$ cat config.mk
export PLATFORM = ihp-sg13g2
export DESIGN_NAME = mem_wb_stage
export DESIGN_NICKNAME = d
export VERILOG_FILES = /design/src/rtl/mem_wb_stage.sv
export SDC_FILE = /design/constraint.sdc
export NUM_CORES = 1
export LEC_CHECK = 0
export BUFFER_PORTS_ARGS = -buffer_cell sg13g2_buf_1
export CELL_PAD_IN_SITES_DETAIL_PLACEMENT = 0
export CELL_PAD_IN_SITES_GLOBAL_PLACEMENT = 2
export CORE_ASPECT_RATIO = 0.8
export CORE_MARGIN = 25
export CORE_UTILIZATION = 38
export DETAILED_ROUTE_END_ITERATION = 16
export GPL_TIMING_DRIVEN = 0
export MAX_ROUTING_LAYER = Metal4
export PLACE_DENSITY_LB_ADDON = 0.15
export SYNTH_ARGS = -nofsm -noshare
export SYNTH_HDL_FRONTEND = slang
export SYNTH_SLANG_ARGS = --single-unit
$ cat constraint.sdc
create_clock -name clk -period 3 [get_ports clk]
set_input_delay 0.6 -clock clk [delete_from_list [all_inputs] [get_ports clk]]
set_output_delay 0.6 -clock clk [all_outputs]
set_load 0.05 [all_outputs]
$ cat src/rtl/mem_wb_stage.sv
// MEM/WB pipeline register with load alignment/extension and write-back select.
// Drives the register file write port combinationally and counts retired instructions.
module mem_wb_stage (
  input  logic        clk,
  input  logic        rst,
  input  logic        me_valid,
  input  logic [4:0]  me_rd,
  input  logic        me_regwrite,
  input  logic [1:0]  me_wb_sel,
  input  logic [2:0]  me_funct3,
  input  logic [31:0] me_alu_result,
  input  logic [31:0] me_pc_plus4,
  input  logic [31:0] mem_rdata,
  input  logic        wb_stall,
  input  logic        wb_flush,
  output logic [4:0]  w_regs_addr,
  output logic [31:0] w_regs_data,
  output logic        w_regs_en,
  output logic        wb_valid,
  output logic        wb_misalign,
  output logic [31:0] instret
);

  typedef struct packed {
    logic        valid;
    logic        regwrite;
    logic [4:0]  rd;
    logic [1:0]  wb_sel;
    logic [2:0]  funct3;
    logic [31:0] alu_result;
    logic [31:0] pc_plus4;
  } wb_reg_t;

  wb_reg_t     wb_q;
  logic [31:0] rdata_hold;
  logic        hold_vld;
  logic [31:0] instret_q;

  always_ff @(posedge clk) begin
    if (!rst) begin
      wb_q       <= '0;
      rdata_hold <= '0;
      hold_vld   <= 1'b0;
    end else if (wb_flush) begin
      wb_q.valid <= 1'b0;
      hold_vld   <= 1'b0;
    end else if (wb_stall) begin
      // Memory only presents the read word once; keep the first-cycle value.
      if (!hold_vld) begin
        rdata_hold <= mem_rdata;
        hold_vld   <= 1'b1;
      end
    end else begin
      wb_q.valid      <= me_valid;
      wb_q.regwrite   <= me_regwrite;
      wb_q.rd         <= me_rd;
      wb_q.wb_sel     <= me_wb_sel;
      wb_q.funct3     <= me_funct3;
      wb_q.alu_result <= me_alu_result;
      wb_q.pc_plus4   <= me_pc_plus4;
      hold_vld        <= 1'b0;
    end
  end

  logic [31:0] raw;
  logic [1:0]  off;
  logic [7:0]  byte_lane;
  logic [15:0] half_lane;
  logic [31:0] load_data;
  logic        is_half;
  logic        is_word;

  always_comb begin
    raw = hold_vld ? rdata_hold : mem_rdata;
    off = wb_q.alu_result[1:0];
    case (off)
      2'd0:    byte_lane = raw[7:0];
      2'd1:    byte_lane = raw[15:8];
      2'd2:    byte_lane = raw[23:16];
      default: byte_lane = raw[31:24];
    endcase
    half_lane = off[1] ? raw[31:16] : raw[15:0];
    case (wb_q.funct3)
      3'b000:  load_data = {{24{byte_lane[7]}}, byte_lane};
      3'b100:  load_data = {24'd0, byte_lane};
      3'b001:  load_data = {{16{half_lane[15]}}, half_lane};
      3'b101:  load_data = {16'd0, half_lane};
      default: load_data = raw;
    endcase
  end

  // funct3[1] set covers LW and the reserved codes, all treated as word loads.
  assign is_half     = (wb_q.funct3[1:0] == 2'b01);
  assign is_word     = wb_q.funct3[1];
  assign wb_misalign = wb_q.valid & (wb_q.wb_sel == 2'b01) &
                       ((is_half & off[0]) | (is_word & (off != 2'd0)));

  always_comb begin
    case (wb_q.wb_sel)
      2'b01:   w_regs_data = load_data;
      2'b10:   w_regs_data = wb_q.pc_plus4;
      default: w_regs_data = wb_q.alu_result;
    endcase
  end

  assign w_regs_addr = wb_q.rd;
  assign w_regs_en   = wb_q.valid & wb_q.regwrite & (wb_q.rd != 5'd0) & ~wb_misalign;
  assign wb_valid    = wb_q.valid;

  always_ff @(posedge clk) begin
    if (!rst)
      instret_q <= '0;
    else if (wb_q.valid & ~wb_stall & ~wb_misalign)
      instret_q <= instret_q + 32'd1;
  end

  assign instret = instret_q;

endmodule

==> results by group, run 1 <==
Critical path
  • Max FO, Critical Path: 8
  • Number of buffers and inverters on the critical path: 7
  • Crit Reg-Reg Endpoint: instret[25]
  • CP max-delay cell: buf_1
  • Arr. time, crit path: approximately 2200 ps
  • Critical R2R Launch: wb_valid
  • Worst Reg-to-Reg Cells: 9
  • WS Path Type: register to output pin
  • Critical path startpoint category: register
  • Largest stage delay, worst path: 240 ps
  • CP cell instances: buf_2 > buf_1 > nor3_1 > o21ai_1 > nor4_2 > buf_1 > a22oi_1 > buf_4 > buf_16 > buf_1 > o21ai_1 > buf_1
  • Crit path max-delay family: buffers and inverters
  • Crit path from: is_word
  • Kind of end point of the critical path: output pin
  • CP most frequent cell: buf_1
  • Internal reg-to-reg setup slack: roughly 1200 ps
  • WP data required: 2400 ps

Min path
  • HP Start: wb_q[42]
  • Worst Hold Endpoint: wb_q[42]
  • Worst Hold Class: register to register
  • Worst hold path depth: 2

Logic synthesis
  • Mux share of post-synthesis cell area: 0.04433
  • Main synth FF type: dfrbpq_1
  • Synthesized area: roughly 15,000 sq um
  • Yosys top cell by area: dfrbpq_1
  • Largest family of logic cells by synthesized area: simple AND/OR/NAND/NOR gates
  • XOR/XNOR share of the synthesized area: 0.02143
  • Syn Area/Cell: about 15 sq um
  • Top post-synthesis cells by area: dfrbpq_1 (46%), o21ai_1 (9.1%), a21oi_1 (7.2%)
  • Share of Yosys cell area claimed by the top area cell type: 0.4636
  • Compound-Gate Fraction of Synth Area: 0.1865
  • Seq/Total Area, Yosys: 0.4636
  • Simple-gate share of the synthesized area: 0.2207
  • Unique masters post-synth: 35
  • Seq cells post-synth: 141
  • Cells after Synth: 991
  • Yosys warnings: 1

Cells and area
  • Fillers: ~2,400
  • Ant diodes: 0
  • Layout cell share with drive strength beyond 1: 0.06892
  • Most frequent cells in the layout: buf_1 (326), o21ai_1 (149), dfrbpq_1 (141), tiehi (141), nand2_1 (120)
  • Commonest non-fill, non-tap cell in the layout: buf_1
  • Register Area: 6907 sq um
  • Area delta synth->final: 30.31%
  • Multi-input gate area: 7076 sq um
  • Final nets: 1,552

STA
  • RSZ-0062 raised after global routing: false
  • Final period util: 0.9381
  • Final Max Slew Viols: 0
  • Final setup vio count: 0
  • Fmax achieved: 355.3 MHz
  • Max-fanout violation count: 1
  • Worst-Margin Slew: 363.0 ps
  • Setup tns final: 0 ps
  • Hold Vio Cnt, Final: 0
  • Final Skew: 8.328 ps
  • Hold Slack: 306.2 ps
  • Minimum clock period: 2814 ps
  • Slew HR: 0.8552

CTS
  • Clock-pin slew of the registers on the worst-case setup and hold paths: 30 ps
  • CTS max path bufs: 3
  • Hold_buf cts: 0
  • Clock sinks: 141
  • H-Tree Depth: 5
  • Clock buffer count from CTS: 49
  • Cts repair resizes: 0
  • Clock Latency Late Sink: about 370 ps
  • CTS tree: done
  • Number of setup buffers added after CTS: 0
  • Clock root buffer: buf_8

Run status
  • Status: finished, violations left
  • Violated checks: max-fanout violations

Placement
  • Post-detail-place hpwl: approximately 37,000 microns
  • RePlAce Congestion: 0.6607
  • Port Buffer Count: 180

Routing
  • Via count: 8,070
  • Total wire length: 45,290 microns
  • First drt pass iteration count: 5
  • Routed Antenna Nets: 0
  • Vias per cell: 5.562
  • Remaining DRCs: 0
  • DRT iter0 DRCs: ~360
  • Avg WL per Cell: 31.21 microns

Floorplan
  • Die height: 227.1 microns
  • Tapcell count: 0
  • Initial Util: 0.3880
  • Die span in x: 271.4 microns
  • DIE AREA: 61,630 sq um
  • Site Rows: 46
  • # IOs: 184
  • CORE AREA: ~38,000 sq um

Pwr
  • Cell Pwr Density: 282.3 nW/um^2
  • P_leak: ~1300 nW
  • Maximum vdd drop: 2.738 mV

GRT
  • Largest net degree at the start of global routing: 17
  • GRT Overall Usage: 0.1327
  • Total gr overflow: 0
  • Vias in the first global route: 8,766
  • Initial antenna violation count: 0
  • First-pass GRT wire length: 65,550 microns

Flow run
  • Max-cap violations: 0
==> cell type report <==
cell class	instances	area share
multi-input combinational	733	0.3645
sequential	141	0.3558
timing repair buffer	258	0.09748
clock buffer	49	0.07748
tie	141	0.05271
buffer	100	0.04393
inverter	16	0.004486
clock inverter	13	0.003645
==> registers in the layout, indices dropped and copies added, names as in the netlist <==
| name | cells |
|---|---|
| rdata_hold | 32 |
| wb_valid | 1 |
| w_regs_addr | 5 |
| is_word | 1 |
| hold_vld | 1 |
| wb_q | 67 |
| instret | 32 |
| off | 2 |
==> power by group <==
group / internal, W / switching [W] / total [W]
registers: 0.00263 / 0.0000281 / 0.00266
logic: 0.000167 / 0.000355 / 0.000522
clock network: 0.00159 / 0.000705 / 0.00230
==> per-stage QoR <==
stage,utilization,instances,setup WS (ps),total power (W),instance area (sq um)
6_report,0.5057,1451,185.7,0.005481,19410
3_5_place_dp,0.4633,1389,208.4,0.003195,17790
2_1_floorplan,-,1131,831.3,0.002995,15910
4_1_cts,0.5043,1451,45.87,0.005496,19360
5_1_grt,0.5057,1451,8.645,0.005653,19410
3_3_place_gp,0.4485,1311,436.8,0.003167,17220
==> cells in the mapped netlist (8+ instances only) <==
master / instances
o21ai_1: 149
dfrbpq_1: 141
nand2_1: 120
a21oi_1: 119
buf_1: 80
nor2_1: 70
nor2b_1: 41
nor3_1: 38
mux2_1: 32
nand2b_1: 24
xnor2_1: 19
a221oi_1: 18
nand3_1: 18
and2_1: 17
inv_1: 16
nor4_1: 14
buf_2: 11
nand4_1: 8
==> logic make-up (layout without fill, tap and decap cells) <==
| group | Yosys count | after routing |
|---|---|---|
| compound gates | 293 | 293 |
| xor+xnor | 22 | 22 |
| simple gates | 382 | 382 |
| mux | 36 | 36 |
| other cells | 1 | 141 |
| buf+inv | 116 | 436 |
| flops | 141 | 141 |
==> worst min-delay path, stage by stage (launching register included) <==
cell and delay, ps:
dfrbpq_1 170, o21ai_1 40, a21oi_1 60
==> worst max-delay path by stage <==
| stage | slack (ps) | endpoint | cells past startpoint |
|---|---|---|---|
| 6_report | 190 | w_regs_data[24] | 12 |
| 3_3_place_gp | 440 | w_regs_data[20] | 9 |
| 2_1_floorplan | 830 | w_regs_data[31] | 6 |
| 3_5_place_dp | 210 | w_regs_data[23] | 11 |
| 5_1_grt | 9 | w_regs_data[24] | 12 |
| 4_1_cts | 50 | w_regs_data[2] | 10 |
==> per-layer routing <==
layer,share of wire,up-vias,global-route usage,routed length [microns]
Metal5,0,-,-,0
Metal4,0.015,0,0.0009118,700
Metal3,0.51,104,0.1777,23140
Metal2,0.47,3661,0.2077,21450
Metal1,-,4305,-,-
No activity file was read; power rests on OpenSTA's default activity.
==> run 2, diff against run 1 <==
Settings changed: CORE_MARGIN 25 to 20.
==> results by group, run 2 (same netlist as run 1, synthesis figures left out) <==
Run status
  • Status: finished, violations left
  • Violated checks: max-fanout violations

STA
  • Hold Vio Cnt, Final: 0
  • Hold Slack: ~310 ps
  • Final Max Slew Viols: 0
  • Minimum clock period: 2798 ps
  • Max-fanout violation count: 1
  • Worst setup margin: 201.6 ps
  • Worst-Margin Slew: 386.9 ps
  • Fmax achieved: about 360 MHz
  • Slew HR: 0.8457
  • RSZ-0062 raised after global routing: true
  • Final setup vio count: 0
  • Final period util: 0.9328
  • Final Skew: 9.859 ps

Placement
  • RePlAce Congestion: 0.6806
  • Post-detail-place hpwl: ~36,000 microns
  • Port Buffer Count: 180
  • Placed cells: 1,389
  • Pre-CTS setup slack: 260.7 ps

GRT
  • GRT Overall Usage: 0.1432
  • Initial antenna violation count: 0
  • Largest net degree at the start of global routing: 17
  • First-pass GRT wire length: 65,940 microns
  • Total gr overflow: 0
  • Vias in the first global route: a little under 9,000
  • Global Route Metal3 Usage: 0.1901
  • Layer with the highest usage: Metal2
  • Metal2 Usage GRT: 0.2267
  • Metal4 Use GR: 0

Floorplan
  • CORE AREA: 38,390 sq um
  • Tapcell count: 0
  • Die height: 217.1 microns
  • Initial Util: 0.3880
  • # IOs: 184
  • DIE AREA: 56,740 sq um
  • Die span in x: 261.4 microns
  • Site Rows: 46

Cells and area
  • Non-Filler Instances: 1,451
  • Register Area: just under 7000 sq um
  • Final nets: roughly 1,600
  • Ant diodes: 0
  • Fillers: 2,378
  • Largest Register: wb_q
  • Commonest non-fill, non-tap cell in the layout: buf_1
  • Largest register FFs: 67
  • Layout cell share with drive strength beyond 1: 0.06478
  • Multi-input gate area: 7062 sq um
  • Most frequent cells in the layout: buf_1 (329), o21ai_1 (149), dfrbpq_1 (141), tiehi (141), nand2_1 (120)
  • Area delta synth->final: 30.18%
  • Fin util: 0.5052

Critical path
  • Kind of end point of the critical path: output pin
  • Worst Reg-to-Reg Cells: 9
  • WS Path Type: register to output pin
  • Internal reg-to-reg setup slack: 1170 ps
  • CP cell instances: buf_2 > buf_1 > nor3_1 > o21ai_1 > nor4_2 > buf_1 > a22oi_1 > buf_4 > buf_16 > buf_1 > o21ai_1 > buf_1
  • Critical path startpoint category: register
  • Arr. time, crit path: 2200 ps
  • Largest stage delay, worst path: 250 ps
  • Max FO, Critical Path: 8
  • CP max-delay cell: buf_1
  • CP most frequent cell: buf_1
  • WP data required: 2400 ps

CTS
  • Clock root buffer: buf_8
  • Clock buffer count from CTS: 49
  • Clock sinks: 141
  • Clock-pin slew of the registers on the worst-case setup and hold paths: about 30 ps
  • H-Tree Depth: 5
  • CTS tree: done
  • CTS max path bufs: 3
  • Number of setup buffers added after CTS: 0
  • Clock Latency Late Sink: 380 ps

Pwr
  • Sw frac: 0.2026
  • Cell Int Power: 0.004391 W
  • Sequential fraction of design power: 0.483
  • Comb pwr share: 0.095
  • Clk network pwr share: 0.422
  • Cell Pwr Density: 284.0 nW/um^2
  • Maximum vdd drop: around 7.6 mV
  • Psw: 0.001116 W
  • P_leak: 1256 nW

Flow run
  • Max-cap violations: 0

Routing
  • Remaining DRCs: 0
  • Routed Antenna Nets: 0
  • DRT iter0 DRCs: 322
  • Vias per cell: roughly 5.6
  • Total wire length: about 45,000 microns
  • Avg WL per Cell: 30.73 microns
  • Via count: 8,161
  • First drt pass iteration count: 4

Min path
  • Worst hold path depth: 2
  • Worst Hold Class: register to register
==> run 2: changes by cell type in the layout (fill, tap and decap cells not counted) <==
cell	change
nor2b_2	-1
buf_1	+3
a21oi_2	-2
nor2b_1	+1
buf_2	-3
a21oi_1	+2
==> run 2: final timing paths <==
kind / start / end
worst max-delay path: is_word / w_regs_data[25]
worst min-delay path: wb_q[46] / wb_q[46]
worst max register to register: wb_valid / instret[27]
worst min register to register: wb_q[46] / wb_q[46]
==> run 2: area by class of cell <==
| class | count | share of cell area |
|---|---|---|
| buffer | 100 | 0.04388 |
| tie | 141 | 0.05276 |
| sequential | 141 | 0.3562 |
| clock buffer | 49 | 0.07756 |
| multi-input combinational | 733 | 0.3641 |
| timing repair buffer | 258 | 0.09739 |
| inverter | 16 | 0.004491 |
| clock inverter | 13 | 0.003649 |
==> run 2: metrics by stage <==
stage	cell area [sq um]	TNS, ps	power [W]
2_1_floorplan	15910	0	0.002995
4_1_cts	19360	0	0.005509
6_report	19390	0	0.005507
3_3_place_gp	17220	0	0.003166
5_1_grt	19390	-11.31	0.005675
3_5_place_dp	17790	0	0.003193
==> run 2: layer usage <==
| layer | up-vias | share of wire | routed length [microns] |
|---|---|---|---|
| Metal5 | - | 0 | 0 |
| Metal4 | 0 | 0.012 | 556 |
| Metal3 | 99 | 0.51 | 22590 |
| Metal2 | 3753 | 0.48 | 21430 |
| Metal1 | 4309 | - | - |
==> run 2: what timing repair did <==
action / 4_1_cts / 5_1_grt
resized for setup: 0 / 12
hold buffers: 0 / 0
setup endpoints to repair: 0 / 10
==> run 2: critical path: cells and delay by family (launching register included) <==
family          cells  cell delay, ps
simple gates        2             270
compound gates      3             300
flops               1             190
buf+inv             7            1050
==> run 2: power groups by stage <==
stage	registers [W]	clock network, W	logic [W]
floorplan	0.00267	0	0.000325
global placement	0.00268	0	0.000488
detailed placement	0.00268	0	0.000514
CTS	0.00266	0.00233	0.000517
global route	0.00266	0.00244	0.000573
finish	0.00266	0.00233	0.000522
==> run 3, diff against run 2 <==
Settings changed: CORE_UTILIZATION 38 to 36, SLEW_MARGIN set to 20.
Clock period 3 ns to 2.8 ns, I/O delays scaled along.
==> results by group, run 3 (same netlist as run 1, synthesis figures left out) <==
Run status
  • Status: finished, violations left
  • Violated checks: max-fanout violations

Min path
  • Worst Hold Endpoint: rdata_hold[31]
  • HP Start: rdata_hold[31]
  • Worst Hold Class: register to register
  • Worst hold path depth: 2

Critical path
  • Kind of end point of the critical path: output pin
  • Internal reg-to-reg setup slack: 950 ps
  • Worst Reg-to-Reg Cells: 9
  • Critical path startpoint category: register
  • Arr. time, crit path: 2100 ps
  • WP data required: 2240 ps
  • Crit Reg-Reg Endpoint: instret[25]
  • Critical R2R Launch: wb_valid
  • WS Path Type: register to output pin
  • Max FO, Critical Path: 8

Cells and area
  • Most frequent cells in the layout: buf_1 (322), o21ai_1 (149), dfrbpq_1 (141), tiehi (141), nand2_1 (120)
  • Non-Filler Instances: 1,451
  • Ant diodes: 0
  • Commonest non-fill, non-tap cell in the layout: buf_1
  • Area delta synth->final: 30.36%
  • Fillers: 2,497
  • Final nets: 1,552
  • Layout cell share with drive strength beyond 1: 0.07167
  • Post-route cell area: 19,420 sq um
  • Largest Register: wb_q
  • Fin util: 0.4815
  • Largest register FFs: 67

GRT
  • Total gr overflow: 0
  • First-pass GRT wire length: 66,730 microns
  • Largest net degree at the start of global routing: 17
  • Initial antenna violation count: 0
  • GRT Overall Usage: 0.1406
  • Vias in the first global route: around 8,800

Floorplan
  • Die height: around 220 microns
  • CORE AREA: 40,340 sq um
  • Tapcell count: 0
  • Initial Util: 0.3693
  • # IOs: 184
  • DIE AREA: 59,360 sq um
  • Die span in x: 267.4 microns
  • Site Rows: 47

CTS
  • Clock-pin slew of the registers on the worst-case setup and hold paths: 30 ps
  • Clock sinks: 141
  • Clock buffer count from CTS: 49
  • Number of setup buffers added after CTS: 0
  • CTS tree: done
  • Hold_buf cts: 0
  • Clock Latency Late Sink: 370 ps
  • H-Tree Depth: 5
  • CTS max path bufs: 3
  • Clock root buffer: buf_8

STA
  • RSZ-0062 raised after global routing: false
  • Hold Vio Cnt, Final: 0
  • Final period util: 0.9499
  • Final Skew: 7.695 ps
  • Worst-Margin Slew: between 300 and 400 ps
  • Final Max Slew Viols: 0
  • Max-fanout violation count: 1
  • Slew HR: 0.8646
  • Fmax achieved: ~380 MHz
  • Final setup vio count: 0
  • Minimum clock period: between 2000 and 3000 ps
  • Setup tns final: 0 ps
  • Worst setup margin: 140.3 ps

Routing
  • Remaining DRCs: 0
  • WL Metal4: 630 microns
  • First drt pass iteration count: 4
  • Vias per cell: between 5 and 6
  • Total wire length: 45,240 microns
  • DRT iter0 DRCs: about 450
  • Routed Antenna Nets: 0
  • Avg WL per Cell: roughly 31 microns
  • WL Metal2: around 22,000 microns
  • Routed wl Metal3: 22,780 microns
  • Via count: 8,191

Placement
  • Post-detail-place hpwl: 36,870 microns
  • Pre-CTS setup slack: 111.7 ps
  • Placed cells: about 1,400
  • Post-DP Area: 17,790 sq um
  • Port Buffer Count: 180
  • RePlAce Congestion: 0.6769

Pwr
  • Maximum vdd drop: around 5.1 mV
  • Cell Pwr Density: 304.2 nW/um^2
  • P_leak: 1385 nW

Flow run
  • Max-cap violations: 0
-- run 3: changes by cell type in the layout (fill, tap and decap cells not counted) --
cell     previous run  this run
a21oi_1           116       114
a21oi_2             4         6
buf_1             329       322
buf_2              20        27
nor2b_1            41        40
nor2b_2             0         1
-- run 3: layout make-up --
| cell class | instances | area [sq um] | share of cell area |
|---|---|---|---|
| multi-input cells | 733 | 7076 | 0.3644 |
| flip-flops and latches | 141 | 6907 | 0.3557 |
| repair buffers | 258 | 1900 | 0.09781 |
| clock buffers | 49 | 1504 | 0.07745 |
| tie cells | 141 | 1023 | 0.05269 |
| plain buffers | 100 | 852.8 | 0.04391 |
| inverters | 16 | 87.09 | 0.004484 |
| clock inverters | 13 | 70.76 | 0.003644 |
-- run 3: worst max-delay path by stage --
stage	start	end	cells past startpoint
final	wb_q[67]	w_regs_data[2]	12
after global routing	wb_q[67]	w_regs_data[4]	12
after CTS	wb_q[64]	w_regs_data[23]	12
after detailed placement	mem_rdata[31]	w_regs_data[23]	11
after global placement	mem_rdata[7]	w_regs_data[21]	9
after floorplan	mem_rdata[31]	w_regs_data[31]	6
-- run 3: per-layer routing --
metal / track usage / part of all wire / up-vias
Metal1: - / - / 4296
Metal2: 0.2281 / 0.48 / 3790
Metal3: 0.1810 / 0.50 / 105
Metal4: 0 / 0.014 / 0
Metal5: - / 0 / -
-- run 3: critical path: stages, from the launching register on --
cell	delay, ps
dfrbpq_1	180
buf_2	100
buf_2	150
nor2b_1	120
buf_2	140
nor2_1	60
buf_2	80
buf_1	150
buf_2	140
buf_2	140
a221oi_1	190
a21oi_1	90
buf_2	160
-- run 3: through the flow --
stage          total power, W  hold WS (ps)
2_1_floorplan        0.003209         282.9
3_3_place_gp         0.003394         293.9
3_5_place_dp         0.003424         295.9
4_1_cts              0.005914         305.4
5_1_grt              0.006078         313.4
6_report             0.005908         308.6
-- run 3: what timing repair did --
action / CTS / global route
pin swaps: 0 / 0
hold endpoints to repair: 0 / 0
resized for setup: 9 / 13
setup endpoints to repair: 10 / 25
-- run 3: where the power goes --
group,switching (W),internal [W]
logic,0.000383,0.000179
clock network,0.000787,0.00171
registers,0.0000307,0.00282
